The PDK used here is ASAP7 with modified .lib files: the timing, capacitance and power values were changed, while the .lef, .gds and wire RC files are unchanged. All results below are for the modified .lib, and differ from what the original PDK gives.

[src/rtl/mem_port_arbiter_pkg.sv]
// Shared definitions for the memory port arbiter: width defaults, FSM states, port ids.
// Optional build macro MEM_TIMEOUT_EN is consumed by mem_port_arbiter.
package mem_port_arbiter_pkg;

    localparam int AW_DEF = 13;
    localparam int DW_DEF = 13;

    typedef enum logic [1:0] {
        ST_IDLE,
        ST_BUSY,
        ST_ACK
    } arb_state_t;

    localparam logic PORT_IF = 1'b0;
    localparam logic PORT_DM = 1'b1;

    // One-hot {dm,if} view of a port id.
    function automatic logic [1:0] port_onehot(input logic port);
        return (port == PORT_DM) ? 2'b10 : 2'b01;
    endfunction

endpackage

[src/rtl/mem_port_arbiter_rr_pick2.sv]
// Combinational 2-way round-robin chooser: req[0]=IF, req[1]=DM; on a tie the
// requester that was not served last wins.
module rr_pick2
    import mem_port_arbiter_pkg::*;
(
    input  logic [1:0] req,
    input  logic       last,
    output logic       winner,
    output logic       valid
);

    always_comb begin
        valid  = |req;
        winner = PORT_IF;
        case (req)
            2'b01:   winner = PORT_IF;
            2'b10:   winner = PORT_DM;
            2'b11:   winner = ~last;
            default: winner = PORT_IF;
        endcase
    end

endmodule

[src/rtl/mem_port_arbiter.sv]
// Shares one uncached Main_Memory port between instruction fetch and data access.
// Define MEM_TIMEOUT_EN to abort a BUSY phase after TIMEOUT_CYCLES without Done.
module mem_port_arbiter
    import mem_port_arbiter_pkg::*;
#(
    parameter int AW             = AW_DEF,
    parameter int DW             = DW_DEF,
    parameter int TIMEOUT_CYCLES = 16
) (
    input  logic          clk,
    input  logic          reset,
    input  logic          if_req,
    input  logic [AW-1:0] if_addr,
    output logic [DW-1:0] if_rdata,
    output logic          if_ack,
    input  logic          dm_req,
    input  logic          dm_we,
    input  logic [AW-1:0] dm_addr,
    input  logic [DW-1:0] dm_wdata,
    output logic [DW-1:0] dm_rdata,
    output logic          dm_ack,
    output logic          err,
    output logic [1:0]    grant,
    output logic [AW-1:0] mem_addr,
    output logic [DW-1:0] mem_wdata,
    input  logic [DW-1:0] mem_rdata,
    output logic          mem_write,
    output logic          mem_read,
    output logic          mem_instr,
    input  logic          mem_done
);

    localparam logic [4:0] TO_LAST = 5'(TIMEOUT_CYCLES - 1);

    arb_state_t    state_q, state_d;
    logic          owner_q;
    logic          last_q;
    logic          we_q;
    logic [AW-1:0] addr_q;
    logic [DW-1:0] wdata_q;
    logic [DW-1:0] if_rdata_q;
    logic [DW-1:0] dm_rdata_q;

    logic          pick_winner;
    logic          pick_valid;
    logic          timeout;
    logic          capture;
    logic [DW-1:0] cap_data;

    rr_pick2 u_pick (
        .req    ({dm_req, if_req}),
        .last   (last_q),
        .winner (pick_winner),
        .valid  (pick_valid)
    );

`ifdef MEM_TIMEOUT_EN
    logic [4:0] busy_cnt_q;
    logic       err_q;

    assign timeout = (state_q == ST_BUSY) && !mem_done && (busy_cnt_q == TO_LAST);
    assign err     = err_q;

    always_ff @(posedge clk) begin
        if (reset) begin
            busy_cnt_q <= '0;
            err_q      <= 1'b0;
        end else begin
            case (state_q)
                ST_IDLE: begin
                    busy_cnt_q <= '0;
                    err_q      <= 1'b0;
                end
                ST_BUSY: begin
                    busy_cnt_q <= busy_cnt_q + 5'd1;
                    if (timeout) err_q <= 1'b1;
                end
                ST_ACK:  err_q <= 1'b0;
                default: ;
            endcase
        end
    end
`else
    logic unused_timeout_cfg;
    assign unused_timeout_cfg = ^TO_LAST;
    assign timeout = 1'b0;
    assign err     = 1'b0;
`endif

    always_comb begin
        state_d = state_q;
        case (state_q)
            ST_IDLE: if (pick_valid) state_d = ST_BUSY;
            ST_BUSY: if (mem_done || timeout) state_d = ST_ACK;
            ST_ACK:  state_d = ST_IDLE;
            default: state_d = ST_IDLE;
        endcase
    end

    // A normal finish returns memory data; an abort returns all-ones.
    assign capture  = (state_q == ST_BUSY) && (mem_done || timeout);
    assign cap_data = mem_done ? mem_rdata : '1;

    always_ff @(posedge clk) begin
        if (reset) begin
            state_q    <= ST_IDLE;
            owner_q    <= PORT_IF;
            last_q     <= PORT_DM;
            we_q       <= 1'b0;
            addr_q     <= '0;
            wdata_q    <= '0;
            if_rdata_q <= '0;
            dm_rdata_q <= '0;
        end else begin
            state_q <= state_d;
            if (state_q == ST_IDLE && pick_valid) begin
                owner_q <= pick_winner;
                last_q  <= pick_winner;
                if (pick_winner == PORT_DM) begin
                    we_q    <= dm_we;
                    addr_q  <= dm_addr;
                    wdata_q <= dm_wdata;
                end else begin
                    we_q    <= 1'b0;
                    addr_q  <= if_addr;
                    wdata_q <= '0;
                end
            end
            if (capture) begin
                if (owner_q == PORT_IF)
                    if_rdata_q <= cap_data;
                else if (!we_q)
                    dm_rdata_q <= cap_data;
            end
        end
    end

    assign mem_read  = (state_q == ST_BUSY) && !we_q;
    assign mem_write = (state_q == ST_BUSY) && we_q;
    assign mem_instr = (state_q == ST_BUSY) && (owner_q == PORT_IF);
    assign mem_addr  = addr_q;
    assign mem_wdata = wdata_q;
    assign grant     = (state_q == ST_IDLE) ? 2'b00 : port_onehot(owner_q);
    assign if_ack    = (state_q == ST_ACK) && (owner_q == PORT_IF);
    assign dm_ack    = (state_q == ST_ACK) && (owner_q == PORT_DM);
    assign if_rdata  = if_rdata_q;
    assign dm_rdata  = dm_rdata_q;

endmodule

[config.mk]
export PLATFORM = asap7
export DESIGN_NAME = mem_port_arbiter
export DESIGN_NICKNAME = d
export VERILOG_FILES = /design/src/rtl/mem_port_arbiter_pkg.sv /design/src/rtl/mem_port_arbiter_rr_pick2.sv /design/src/rtl/mem_port_arbiter.sv
export SDC_FILE = /design/constraint.sdc
export NUM_CORES = 1
export LEC_CHECK = 0
export ABC_AREA = 1
export BC_NLDM_LIB_FILES = /design/modified/asap7sc7p5t_AO_RVT_FF_nldm_211120.lib /design/modified/asap7sc7p5t_INVBUF_RVT_FF_nldm_220122.lib /design/modified/asap7sc7p5t_OA_RVT_FF_nldm_211120.lib /design/modified/asap7sc7p5t_SIMPLE_RVT_FF_nldm_211120.lib /design/modified/asap7sc7p5t_SEQ_RVT_FF_nldm_220123.lib
export BUFFER_PORTS_ARGS = -buffer_cell BUFx2_ASAP7_75t_R
export CORE_UTILIZATION = 54
export CORNER = BC
export CTS_BUF_LIST = BUFx8_ASAP7_75t_R
export DETAILED_ROUTE_END_ITERATION = 16
export PLACE_DENSITY = 0.83
export SLEW_MARGIN = 15
export SYNTH_ARGS = -nofsm -noshare
export SYNTH_HDL_FRONTEND = slang
export SYNTH_SLANG_ARGS = --single-unit
[constraint.sdc]
# times in ps, capacitances in fF
create_clock -name clk -period 180 [get_ports clk]
set_input_delay 36 -clock clk [delete_from_list [all_inputs] [get_ports clk]]
set_output_delay 36 -clock clk [all_outputs]
set_load 0.5 [all_outputs]
[asap7_excerpts/config.mk]
# From asap7/config.mk (excerpt)
# A value set with ?= is a default, which the design's own settings replace.
export DONT_USE_CELLS          = *x1p*_ASAP7* *xp*_ASAP7*
export DONT_USE_CELLS          += SDF* ICG*
export IO_PLACER_H             ?= M4
export IO_PLACER_V             ?= M5
export PLACE_DENSITY ?= 0.60
export MIN_ROUTING_LAYER       ?= M2
export MIN_CLK_ROUTING_LAYER   ?= M4
export MAX_ROUTING_LAYER       ?= M7
[asap7_excerpts/tech.lef]
# From asap7/lef/asap7_tech_1x_201209.lef (excerpt)
LAYER M2
  TYPE ROUTING ;
  DIRECTION HORIZONTAL ;
  WIDTH 0.018 ;
  PITCH 0.045 0.036 ;
END M2
LAYER M3
  TYPE ROUTING ;
  DIRECTION VERTICAL ;
  PITCH 0.036 ;
  WIDTH 0.018 ;
END M3
LAYER M4
  TYPE ROUTING ;
  DIRECTION HORIZONTAL ;
  PITCH 0.048 ;
  WIDTH 0.024 ;
END M4
LAYER M5
  TYPE ROUTING ;
  DIRECTION VERTICAL ;
  PITCH 0.048 ;
  WIDTH 0.024 ;
END M5
LAYER M6
  TYPE ROUTING ;
  DIRECTION HORIZONTAL ;
  PITCH 0.064 ;
  WIDTH 0.032 ;
END M6
LAYER M7
  TYPE ROUTING ;
  DIRECTION VERTICAL ;
  PITCH 0.064 ;
  WIDTH 0.032 ;
  TYPE ROUTING ;
  DIRECTION VERTICAL ;
END M7
# From asap7/lef/asap7sc7p5t_28_R_1x_220121a.lef (excerpt)
SITE asap7sc7p5t
  CLASS CORE ;
  SIZE 0.054 BY 0.270 ;
END asap7sc7p5t
[asap7_excerpts/setRC.tcl]
# From asap7/setRC.tcl (excerpt)
# Resistance in kohm and capacitance in fF, per um of wire. Final timing uses extracted values instead.
set_layer_rc -layer M2 -resistance 4.62311E-02 -capacitance 1.84542E-01
set_layer_rc -layer M3 -resistance 3.63251E-02 -capacitance 1.53955E-01
set_layer_rc -layer M4 -resistance 2.03083E-02 -capacitance 1.89434E-01
set_layer_rc -layer M5 -resistance 1.93005E-02 -capacitance 1.71593E-01
set_layer_rc -layer M6 -resistance 1.18619E-02 -capacitance 1.76146E-01
set_layer_rc -layer M7 -resistance 1.25311E-02 -capacitance 1.47030E-01
set_wire_rc -signal -resistance 3.23151E-02 -capacitance 1.73323E-01
set_wire_rc -clock -resistance 5.13971E-02 -capacitance 1.44549E-01
[asap7_excerpts/modified/cells.lib]
/* modified .lib (not the original values) */
/* An excerpt, not the whole library; the values are the modified ones that the flow read. Cells:
   for some kinds of gate, the type with the most instances after synthesis of the first run. Some
   cells of the worst setup path after synthesis of the first run are included. Delay tables are
   given for some arcs of that path, cut to the rows and columns near its slews and loads. Further
   tables are examples, with their first few index points only. Units and nominal conditions, the
   same in each file, are given once. Other cells, attributes and tables are omitted. */
/* /design/modified/asap7sc7p5t_AO_RVT_FF_nldm_211120.lib (modified) */
library (asap7sc7p5t_AO_RVT_FF_nldm_211120) {
  delay_model : table_lookup;
  capacitive_load_unit (1,ff);
  leakage_power_unit : "1pW";
  time_unit : "1ps";
  voltage_unit : "1V";
  input_threshold_pct_fall : 50;
  input_threshold_pct_rise : 50;
  nom_voltage : 0.77;
  output_threshold_pct_fall : 50;
  output_threshold_pct_rise : 50;
  slew_lower_threshold_pct_fall : 10;
  slew_lower_threshold_pct_rise : 10;
  slew_upper_threshold_pct_fall : 90;
  slew_upper_threshold_pct_rise : 90;
  lu_table_template (delay_template_7x7_x1) {
    variable_1 : input_net_transition;
    variable_2 : total_output_net_capacitance;
  }
  cell (AOI21x1_ASAP7_75t_R) {
    area : 0.11664;
    leakage_power () {
      value : 62.2103;
    }
    pin (Y) {
      direction : output;
      function : "(!A1 * !B) + (!A2 * !B)";
      timing () {
        related_pin : "A1";
        timing_sense : negative_unate;
        timing_type : combinational;
        cell_rise (delay_template_7x7_x1) {
          index_1 ("5, 10");
          index_2 ("0.36, 0.72, 1.44");
          values ( \
            "5.37133, 6.30393, 8.08088", \
            "6.21752, 7.25429, 9.06201" \
          );
        }
      }
    }
    pin (A1) {
      direction : input;
      capacitance : 0.880251;
      rise_capacitance : 0.868529;
      fall_capacitance : 0.880251;
    }
    pin (A2) {
      direction : input;
      capacitance : 0.773737;
      rise_capacitance : 0.773076;
      fall_capacitance : 0.773737;
    }
    pin (B) {
      direction : input;
      capacitance : 0.88155;
      rise_capacitance : 0.88155;
      fall_capacitance : 0.879782;
    }
  }
}
/* /design/modified/asap7sc7p5t_INVBUF_RVT_FF_nldm_220122.lib (modified) */
library (asap7sc7p5t_INVBUF_RVT_FF_nldm_211120) {
  lu_table_template (delay_template_7x7_x1) {
    variable_1 : input_net_transition;
    variable_2 : total_output_net_capacitance;
  }
  power_lut_template (power_template_7x7_x1) {
    variable_1 : input_transition_time;
    variable_2 : total_output_net_capacitance;
  }
  cell (BUFx2_ASAP7_75t_R) {
    area : 0.0729;
    leakage_power () {
      value : 59.1454;
    }
    pin (Y) {
      direction : output;
      function : "A";
    }
    pin (A) {
      direction : input;
      capacitance : 0.519338;
      rise_capacitance : 0.519338;
      fall_capacitance : 0.519035;
    }
  }
  cell (BUFx3_ASAP7_75t_R) {
    area : 0.08748;
    pin (Y) {
      direction : output;
      function : "A";
      timing () {
        related_pin : "A";
        timing_sense : positive_unate;
        timing_type : combinational;
        cell_rise (delay_template_7x7_x1) {
          index_1 ("10, 20");
          index_2 ("5.76, 11.52");
          values ( \
            "20.1374, 26.1875", \
            "23.2496, 29.2507" \
          );
        }
      }
    }
    pin (A) {
      direction : input;
      capacitance : 0.624162;
      rise_capacitance : 0.624029;
      fall_capacitance : 0.624162;
    }
  }
  cell (BUFx4f_ASAP7_75t_R) {
    area : 0.11664;
    pin (Y) {
      direction : output;
      function : "A";
      timing () {
        related_pin : "A";
        timing_sense : positive_unate;
        timing_type : combinational;
        cell_rise (delay_template_7x7_x1) {
          index_1 ("20, 40");
          index_2 ("2.88, 5.76, 11.52");
          values ( \
            "18.8254, 21.4491, 26.119", \
            "22.8435, 25.553, 30.3265" \
          );
        }
      }
    }
    pin (A) {
      direction : input;
      capacitance : 0.980955;
      rise_capacitance : 0.980955;
      fall_capacitance : 0.980451;
    }
  }
  cell (INVx1_ASAP7_75t_R) {
    area : 0.04374;
    leakage_power () {
      value : 31.9639;
    }
    pin (Y) {
      direction : output;
      function : "!A";
      timing () {
        related_pin : "A";
        timing_sense : negative_unate;
        timing_type : combinational;
        cell_rise (delay_template_7x7_x1) {
          index_1 ("10, 20, 40");
          index_2 ("2.88, 5.76");
          values ( \
            "9.18939, 14.7371", \
            "11.7342, 17.2849", \
            "15.6517, 22.3443" \
          );
        }
      }
      internal_power () {
        related_pin : "A";
        rise_power (power_template_7x7_x1) {
          index_1 ("5, 10, 20");
          index_2 ("0.72, 1.44, 2.88");
          values ( \
            "0.17797, 0.183293, 0.18766", \
            "0.171355, 0.174558, 0.1778", \
            "0.173665, 0.174917, 0.175961" \
          );
        }
      }
    }
    pin (A) {
      direction : input;
      capacitance : 0.594833;
      rise_capacitance : 0.5948;
      fall_capacitance : 0.594833;
    }
  }
}
/* /design/modified/asap7sc7p5t_OA_RVT_FF_nldm_211120.lib (modified) */
library (asap7sc7p5t_OA_RVT_FF_nldm_211120) {
  lu_table_template (delay_template_7x7_x1) {
    variable_1 : input_net_transition;
    variable_2 : total_output_net_capacitance;
  }
  power_lut_template (power_template_7x7_x1) {
    variable_1 : input_transition_time;
    variable_2 : total_output_net_capacitance;
  }
  cell (OAI21x1_ASAP7_75t_R) {
    area : 0.11664;
    leakage_power () {
      value : 55.8605;
    }
    pin (Y) {
      direction : output;
      function : "(!A1 * !A2) + (!B)";
      timing () {
        related_pin : "A1";
        timing_sense : negative_unate;
        timing_type : combinational;
        cell_rise (delay_template_7x7_x1) {
          index_1 ("5, 10, 20");
          index_2 ("0.72, 1.44, 2.88");
          values ( \
            "5.26063, 6.58263, 9.14043", \
            "6.29937, 7.60063, 10.1663", \
            "8.03291, 9.64241, 12.3907" \
          );
        }
      }
      internal_power () {
        related_pin : "B";
        when : "(!A1 * A2)";
        rise_power (power_template_7x7_x1) {
          index_1 ("5, 10, 20");
          index_2 ("0.72, 1.44");
          values ( \
            "0.573864, 0.58496", \
            "0.56057, 0.567265", \
            "0.560728, 0.56581" \
          );
        }
      }
    }
    pin (A1) {
      direction : input;
      capacitance : 0.904623;
      rise_capacitance : 0.904623;
      fall_capacitance : 0.894192;
    }
    pin (A2) {
      direction : input;
      capacitance : 0.787612;
      rise_capacitance : 0.786655;
      fall_capacitance : 0.787612;
    }
    pin (B) {
      direction : input;
      capacitance : 1.00659;
      rise_capacitance : 1.00614;
      fall_capacitance : 1.00659;
    }
  }
}
/* /design/modified/asap7sc7p5t_SIMPLE_RVT_FF_nldm_211120.lib (modified) */
library (asap7sc7p5t_SIMPLE_RVT_FF_nldm_250407) {
  lu_table_template (delay_template_7x7) {
    variable_1 : input_net_transition;
    variable_2 : total_output_net_capacitance;
  }
  cell (AND2x2_ASAP7_75t_R) {
    area : 0.08748;
    cell_leakage_power : 89.5617;
    leakage_power () {
      value : 89.5617;
    }
    pin (Y) {
      direction : output;
      function : "(A * B)";
    }
    pin (A) {
      direction : input;
      capacitance : 0.475043;
      rise_capacitance : 0.475043;
      fall_capacitance : 0.465558;
    }
    pin (B) {
      direction : input;
      capacitance : 0.484689;
      rise_capacitance : 0.483957;
      fall_capacitance : 0.484689;
    }
  }
  cell (AND3x1_ASAP7_75t_R) {
    area : 0.08748;
    pin (Y) {
      direction : output;
      function : "(A * B * C)";
      timing () {
        related_pin : "A";
        timing_sense : positive_unate;
        timing_type : combinational;
        cell_rise (delay_template_7x7) {
          index_1 ("10, 20, 40");
          index_2 ("0.72, 1.44");
          values ( \
            "17.4858, 20.1032", \
            "20.0451, 22.6762", \
            "23.4924, 26.1499" \
          );
        }
      }
    }
    pin (A) {
      direction : input;
      capacitance : 0.54879;
      rise_capacitance : 0.548034;
      fall_capacitance : 0.54879;
    }
    pin (B) {
      direction : input;
      capacitance : 0.514455;
      rise_capacitance : 0.514455;
      fall_capacitance : 0.505072;
    }
    pin (C) {
      direction : input;
      capacitance : 0.54215;
      rise_capacitance : 0.54215;
      fall_capacitance : 0.532122;
    }
  }
  cell (NAND2x1_ASAP7_75t_R) {
    area : 0.08748;
    cell_leakage_power : 46.0044;
    leakage_power () {
      value : 46.0044;
    }
    pin (Y) {
      direction : output;
      function : "(!A) + (!B)";
      timing () {
        related_pin : "A";
        timing_sense : negative_unate;
        timing_type : combinational;
        cell_rise (delay_template_7x7) {
          index_1 ("5, 10, 20");
          index_2 ("0.72, 1.44, 2.88");
          values ( \
            "6.9019, 8.68391, 12.1479", \
            "8.36064, 10.1533, 13.6409", \
            "10.9419, 13.0749, 16.7" \
          );
        }
      }
    }
    pin (A) {
      direction : input;
      capacitance : 0.906343;
      rise_capacitance : 0.906343;
      fall_capacitance : 0.87806;
    }
    pin (B) {
      direction : input;
      capacitance : 0.907662;
      rise_capacitance : 0.90631;
      fall_capacitance : 0.907662;
    }
  }
  cell (NOR2x1_ASAP7_75t_R) {
    area : 0.08748;
    cell_leakage_power : 49.5427;
    leakage_power () {
      value : 49.5427;
    }
    pin (Y) {
      direction : output;
      function : "(!A * !B)";
      timing () {
        related_pin : "A";
        timing_sense : negative_unate;
        timing_type : combinational;
        cell_rise (delay_template_7x7) {
          index_1 ("5, 10");
          index_2 ("0.72, 1.44, 2.88");
          values ( \
            "6.24663, 7.9858, 11.3874", \
            "7.36866, 9.16334, 12.5819" \
          );
        }
      }
    }
    pin (A) {
      direction : input;
      capacitance : 1.00228;
      rise_capacitance : 0.96853;
      fall_capacitance : 1.00228;
    }
    pin (B) {
      direction : input;
      capacitance : 1.01585;
      rise_capacitance : 1.01585;
      fall_capacitance : 1.01405;
    }
  }
  cell (TIELOx1_ASAP7_75t_R) {
    area : 0.04374;
    cell_leakage_power : 0.959251;
    leakage_power () {
      value : 0.959251;
    }
    pin (L) {
      direction : output;
      function : "0";
    }
  }
}
/* /design/modified/asap7sc7p5t_SEQ_RVT_FF_nldm_220123.lib (modified) */
library (asap7sc7p5t_SEQ_RVT_FF_nldm_220123) {
  lu_table_template (delay_template_7x7) {
    variable_1 : input_net_transition;
    variable_2 : total_output_net_capacitance;
  }
  power_lut_template (passive_power_template_7x1) {
    variable_1 : input_transition_time;
  }
  cell (DFFHQNx1_ASAP7_75t_R) {
    area : 0.2916;
    leakage_power () {
      value : 123.572;
    }
    pin (QN) {
      direction : output;
      function : "IQN";
      timing () {
        related_pin : "CLK";
        timing_sense : non_unate;
        timing_type : rising_edge;
        cell_fall (delay_template_7x7) {
          index_1 ("5, 10, 20");
          index_2 ("1.44, 2.88, 5.76");
          values ( \
            "25.0523, 29.0958, 35.2978", \
            "26.122, 30.1665, 36.3678", \
            "28.0232, 32.0634, 38.2668" \
          );
        }
      }
    }
    pin (CLK) {
      direction : input;
      capacitance : 0.370627;
      rise_capacitance : 0.367389;
      fall_capacitance : 0.370627;
      internal_power () {
        when : "(!D * !QN)";
        fall_power (passive_power_template_7x1) {
          index_1 ("5, 10");
          values ( \
            "0.693441, 0.687844" \
          );
        }
      }
    }
    pin (D) {
      direction : input;
      capacitance : 0.441158;
      rise_capacitance : 0.441158;
      fall_capacitance : 0.439672;
    }
    ff (IQN,IQNN) {
      clocked_on : "CLK";
      next_state : "!D";
    }
  }
}
Results with the modified .lib:
# Use of the excerpt's cells after synthesis of the first run
synth_cell_usage:
  columns: ["cell_type", "n", "total_area_um2"]
  rows:
  - ["INVx1", 107, 4.680]
  - ["OAI21x1", 83, 9.681]
  - ["DFFHQNx1", 57, 16.621]
  - ["NOR2x1", 44, 3.849]
  - ["NAND2x1", 42, 3.674]
  - ["AOI21x1", 15, 1.750]
  - ["BUFx2", 14, 1.021]
  - ["AND2x2", 13, 1.137]
  - ["AND3x1", 5, 0.437]
  - ["BUFx4f", 4, 0.467]
  - ["BUFx3", 4, 0.350]
  - ["TIELOx1", 1, 0.044]
  - ["other types (6)", 45, 6.357]
  - ["total", 434, 50.068]

# Worst setup path after synthesis of the first run, arc by arc
# No wires, ideal clock.
synth_launch:
  kind: "register -> output"
  launch_clk_at_ps: 0.0
synth_arcs:
  columns: ["cell_type", "pins", "edge_in_out", "in_slew_ps", "fanout", "load_cap_fF", "cell_delay_ps"]
  rows:
  - ["DFFHQNx1", "CLK -> QN", "rise -> fall", 0.0, 4, 2.61, 27.3]
  - ["INVx1", "A -> Y", "fall -> rise", 16.3, 3, 3.01, 11.0]
  - ["BUFx3", "A -> Y", "rise -> rise", 15.5, 10, 9.12, 25.4]
  - ["BUFx4f", "A -> Y", "rise -> rise", 24.3, 10, 11.20, 26.8]
  - ["AND3x1", "A -> Y", "rise -> rise", 22.9, 1, 0.50, 19.7]
synth_path_end:
  arrival_time_ps: 110.2
  required_time_ps: 144.0
  setup_slack_ps: 33.8

Results with the modified .lib:
==> run summary, run 1 <==
1st-iter DRT viols: 83
Count leader, synth: INVx1
Final setup viols: 0
NetSw: 336 uW
Syn. warnings: 1
CTS tree: done
Leak Pwr: 0.0263 uW
Yosys top cell area share: 33.2%
Cell Int Power: 891 uW
Hpwl dp: 716 um
Root buf cell: BUFx8
Grt ovf: 0
Skew-Pair Late Insertion Delay: 43 ps
DIE HEIGHT: 11.6 um
Comb pwr share: 24.4%
Post-synth top area cell: DFFHQNx1
Peak VDD IR: 7.61 mV
Worst-path clk slew: 11 ps
GR Util All Layers: 8.72%
Syn Area/Cell: 0.115 um^2
Drt drc: 0
Initial DRT Pass Iterations: 4
Ys async rst share: 0%
I/O pins: 118
Total CTS buffers: 9
Startpoint type of the worst setup path: register
Worst-case clock buffer depth: 2
Antenna cells: 0
Final Max Tran Viols: 0
Worst Path Arrival: 133 ps
Power Density: 19900 nW/um^2
Commonest cells post-synth: INVx1 (107), OAI21x1 (83), DFFHQNx1 (57)
Final worst clock skew: 1.44 ps
Hold Fails Final Rpt: 0
TNS Setup: 0 ps
Register area share after synthesis: 33.2%
Wire length per cell: 1.46 um
Max H-tree Level: 3
Hold Crit Class: input port to register
Worst path cell trace: INVx1, AND3x1, BUFx2
Routed WL: 912 um
GPL Wtd Cong: 0.540
Crit path launch: state_q[0]
Via Count: 3629
Setup WS pre-CTS: 31.4 ps
Largest net degree at the start of global routing: 32
Endpoint class of the critical path: primary output
Slew HR: 66.8%
PortBufs: 116
Hold-fix buffers, CTS: 0
Flop and latch count out of synthesis: 57
Worst Path Max Fanout: 5
Worst-Margin Slew: 106 ps
Area grow syn2layout: 23.2%
Clock sinks: 57
Clock power frac: 33.8%
Total Die Area: 135 um^2
Worst EP required: 144 ps
Core Region: 90.3 um^2
Max stage delay on crit path: 32 ps
Fin Hold WS: 12.2 ps
Post-route ant nets: 0
Seq pwr share: 41.9%
Cell Area, Synth: 50.1 um^2
Period utilization: 93.7%
Top cells by area, synth: DFFHQNx1 (33%), OAI21x1 (19%), INVx1 (9.3%), NOR3x1 (8.3%), NOR2x1 (7.7%)
Yosys cell types: 18
Min Tclk post-route: 169 ps
DR vias/cell: 5.83
Syn_nets: 492
Vias in the first global route: 3635
Fillers: 482
Share of cells above drive strength 1: 30.7%
Die Wd: 11.6 um
Max Cap Viol: 0
Setup ws final: 11.3 ps
First-pass GRT wire length: 1550 um
Top FF cell, synth: DFFHQNx1
Min-delay src: if_addr[5]
Critical R2R Launch: state_q[1]
RSZ-0062 raised after global routing: false
Run status: finished, final reports clean
Layout Nets: 606
Synth Instances: 434
Initial Utilization: 55.4%
Critical path class: register to primary output
Crit-path slowest cell: DFFHQNx1
Row count: 35
Fmax: 5930 MHz
Switching fraction of total power: 27.4%
[through the flow]
step	cell area [um^2]	power, uW	util, %	std cells
2_1_floorplan	50.1	750	-	434
4_1_cts	61.7	1240	68.3	623
6_report	61.7	1230	68.3	623
3_3_place_gp	59.4	822	65.7	606
5_1_grt	61.7	1270	68.3	623
3_5_place_dp	59.4	826	65.7	606
[cell usage in the layout (no fill, tap or decap)]
cell        n
NAND2x2     2
TIELOx1     1
NOR3x1     26
BUFx2     116
NOR2x1     44
NAND3x2     2
AND2x2     13
BUFx3      10
INVx1     110
OAI21x1    83
DFFHQNx1   57
AND3x1      5
AOI21x1    15
BUFx6f      3
BUFx8      11
NAND2x1    42
INVx3       2
NOR2x2      1
INVx2      10
[critical path: cells and delay by family (launching register included)]
family,cells,cell delay (ps)
simple gates,1,23
buf+inv,2,35
flops,1,32
[layer usage]
layer  share of wire, %  global-route usage [%]  routed length (um)
M2                   35                    17.1                 315
M3                   47                    17.1                 431
M4                   13                    5.14                 120
M5                  4.8                    3.55                  44
M6                    0                       0                   0
M7                    0                       0                   0
[state kept, by name, indices dropped and copies added, names as in the netlist]
name,flops
dm_rdata,13
if_rdata,13
last_q,1
mem_addr,13
mem_wdata,13
owner_q,1
state_q,2
we_q,1
[kinds of logic after synthesis]
kind of cell / Yosys count / share of synthesized area (%)
AND/OR/NAND/NOR: 135 / 28.5
other: 1 / 0.0874
buffers and inverters: 143 / 15.3
AO/OA/AOI/OAI: 98 / 22.8
flip-flops: 57 / 33.2
[worst paths after layout]
path	slack, ps	depth (start not counted)	endpoint
worst max-delay path	11	3	mem_instr
worst min-delay path	12	5	mem_addr[5]
worst max register to register	28	6	last_q
worst min register to register	29	3	mem_wdata[12]
[final cells by class]
type	instances	area, um^2	area share (%)
Tie cell	1	0.0437	0.0709
Timing Repair Buffer	129	9.77	15.8
Clock inverter	5	0.277	0.449
Inverter	117	5.26	8.54
Sequential cell	57	16.6	27.0
Tap cell	70	2.04	3.31
Clock buffer	11	1.92	3.12
Multi-Input combinational cell	233	25.7	41.7
[timing repair]
action	4_1_cts	5_1_grt
setup buffers	1	0
resized for setup	0	0
endpoints found under the setup margin	2	0
[power by group through the flow]
stage	logic (uW)	registers (uW)	clock network, uW
2_1_floorplan	226	525	0
3_3_place_gp	295	527	0
3_5_place_dp	299	527	0
4_1_cts	301	514	420
5_1_grt	317	515	434
6_report	299	514	414
No activity file was read; power rests on OpenSTA's default activity.
==> inputs of run 2 (changes only) <==
--- a/config.mk
+++ b/config.mk
@@ -12,6 +12,7 @@
 export CORNER = BC
 export CTS_BUF_LIST = BUFx8_ASAP7_75t_R
 export DETAILED_ROUTE_END_ITERATION = 16
+export MAX_ROUTING_LAYER = M5
 export PLACE_DENSITY = 0.83
 export SLEW_MARGIN = 15
 export SYNTH_ARGS = -nofsm -noshare
Results with the modified .lib:
==> run summary, run 2 (synthesis gave the netlist of run 1 again) <==
Run status: finished, final reports clean
Vias in the first global route: 3624
RSZ-0062 raised after global routing: false
FF+latch area: 16.6 um^2
Peak VDD IR: 6.35 mV
Antenna cells: 0
Share of cells above drive strength 1: 30.9%
Min Tclk post-route: 168 ps
Final worst clock skew: 1.49 ps
Max H-tree Level: 3
Total Die Area: 135 um^2
Slew HR: 65.4%
Hold Crit Class: input port to register
Min-delay src: if_addr[3]
Overall power: 1250 uW
Layout Nets: 606
Period utilization: 93.6%
Routed WL: 909 um
Largest net degree at the start of global routing: 32
Wire length per cell: 1.46 um
Hold path depth: 5
Max Cap Viol: 0
Critical path class: register to primary output
Worst r2r path cells: 6
Initial DRT Pass Iterations: 2
Skew-Pair Late Insertion Delay: 43 ps
Worst-Margin Slew: 111 ps
GPL Wtd Cong: 0.589
Worst-path clk slew: 11 ps
Drt drc: 0
Hpwl dp: 708 um
Area of all placed cells without fillers: 61.8 um^2
Area grow syn2layout: 23.4%
PortBufs: 116
DIE HEIGHT: 11.6 um
Fmax: 5940 MHz
Multi-input gate area: 25.7 um^2
Startpoint type of the worst setup path: register
Final core occ: 68.4%
Hold-fix buffers, CTS: 0
Critical R2R Launch: state_q[1]
Commonest non-fill, non-tap cell in the layout: BUFx2
Root buf cell: BUFx8
Core Region: 90.3 um^2
Final setup viols: 0
Die Wd: 11.6 um
Post-route ant nets: 0
CTS tree: done
Fillers: 484
Capturing point of the worst reg2reg path: last_q
Worst Path Arrival: 132 ps
Final Max Tran Viols: 0
Worst Hold Path EP: mem_addr[3]
Initial Utilization: 55.4%
Placed Area: 59.4 um^2
Total CTS buffers: 9
Worst EP required: 144 ps
Via Count: 3590
DR vias/cell: 5.76
GR Util All Layers: 11.2%
TNS Setup: 0 ps
Worst reg-to-reg setup slack: 24 ps
Endpoint class of the critical path: primary output
Setup WS pre-CTS: 31.9 ps
1st-iter DRT viols: 86
Leak Pwr: 0.0263 uW
Row count: 35
Hold Fails Final Rpt: 0
Worst Path Max Fanout: 5
I/O pins: 118
First-pass GRT wire length: 1530 um
Power Density: 20200 nW/um^2
Commonest non-fill, non-tap cells in the layout: BUFx2 (116), INVx1 (109), OAI21x1 (83)
Grt ovf: 0
Clock sinks: 57
Worst-case clock buffer depth: 2
Setup ws final: 11.6 ps
## run 2: how the worst max path moves through the flow
stage	from	to	slack [ps]	cells past startpoint
2_1_floorplan	owner_q	dm_ack	34	4
3_3_place_gp	mem_done	if_rdata[9]	33	4
3_5_place_dp	state_q[1]	owner_q	32	5
4_1_cts	state_q[0]	mem_instr	10	3
5_1_grt	state_q[0]	mem_instr	6	3
6_report	state_q[0]	mem_instr	12	3
## run 2: metal layers
layer  global-route usage, %  up-vias  wire, um  share of wire, %
M1                         -     1517         -                 -
M7                         -        -         0                 0
M5                      3.49        0        53               5.8
M4                      4.26       65       101                11
M6                         -        0         0                 0
M3                      16.8      203       412                45
M2                      17.6     1805       342                38
## run 2: final cells by class
| cell class | count | area share (%) |
|---|---|---|
| clock buffers | 12 | 3.40 |
| clock inverters | 4 | 0.354 |
| inverters | 117 | 8.52 |
| multi-input cells | 233 | 41.6 |
| flip-flops and latches | 57 | 26.9 |
| well taps | 70 | 3.30 |
| tie cells | 1 | 0.0708 |
| repair buffers | 129 | 15.8 |
## run 2: where the power goes
part / leakage, uW / switching [uW] / internal [uW]
clock: 0.00135 / 151 / 282
sequential: 0.00760 / 15.1 / 499
combinational: 0.0174 / 169 / 130
total: 0.0263 / 335 / 911
## run 2: through the flow
stage	hold WS, ps	std cells
3_5_place_dp	28.6	606
5_1_grt	11.1	623
4_1_cts	11.2	623
6_report	11.9	623
3_3_place_gp	28.2	606
2_1_floorplan	27.8	434
## run 2: repair_timing
item / in CTS / in global routing
setup buffers: 1 / 0
setup endpoints to repair: 2 / 0
gates resized for setup: 0 / 0
## run 2: critical path, cell delays in order, from the launching register on
cell and delay [ps]:
DFFHQNx1 32, INVx1 19, AND3x1 23, BUFx2 15
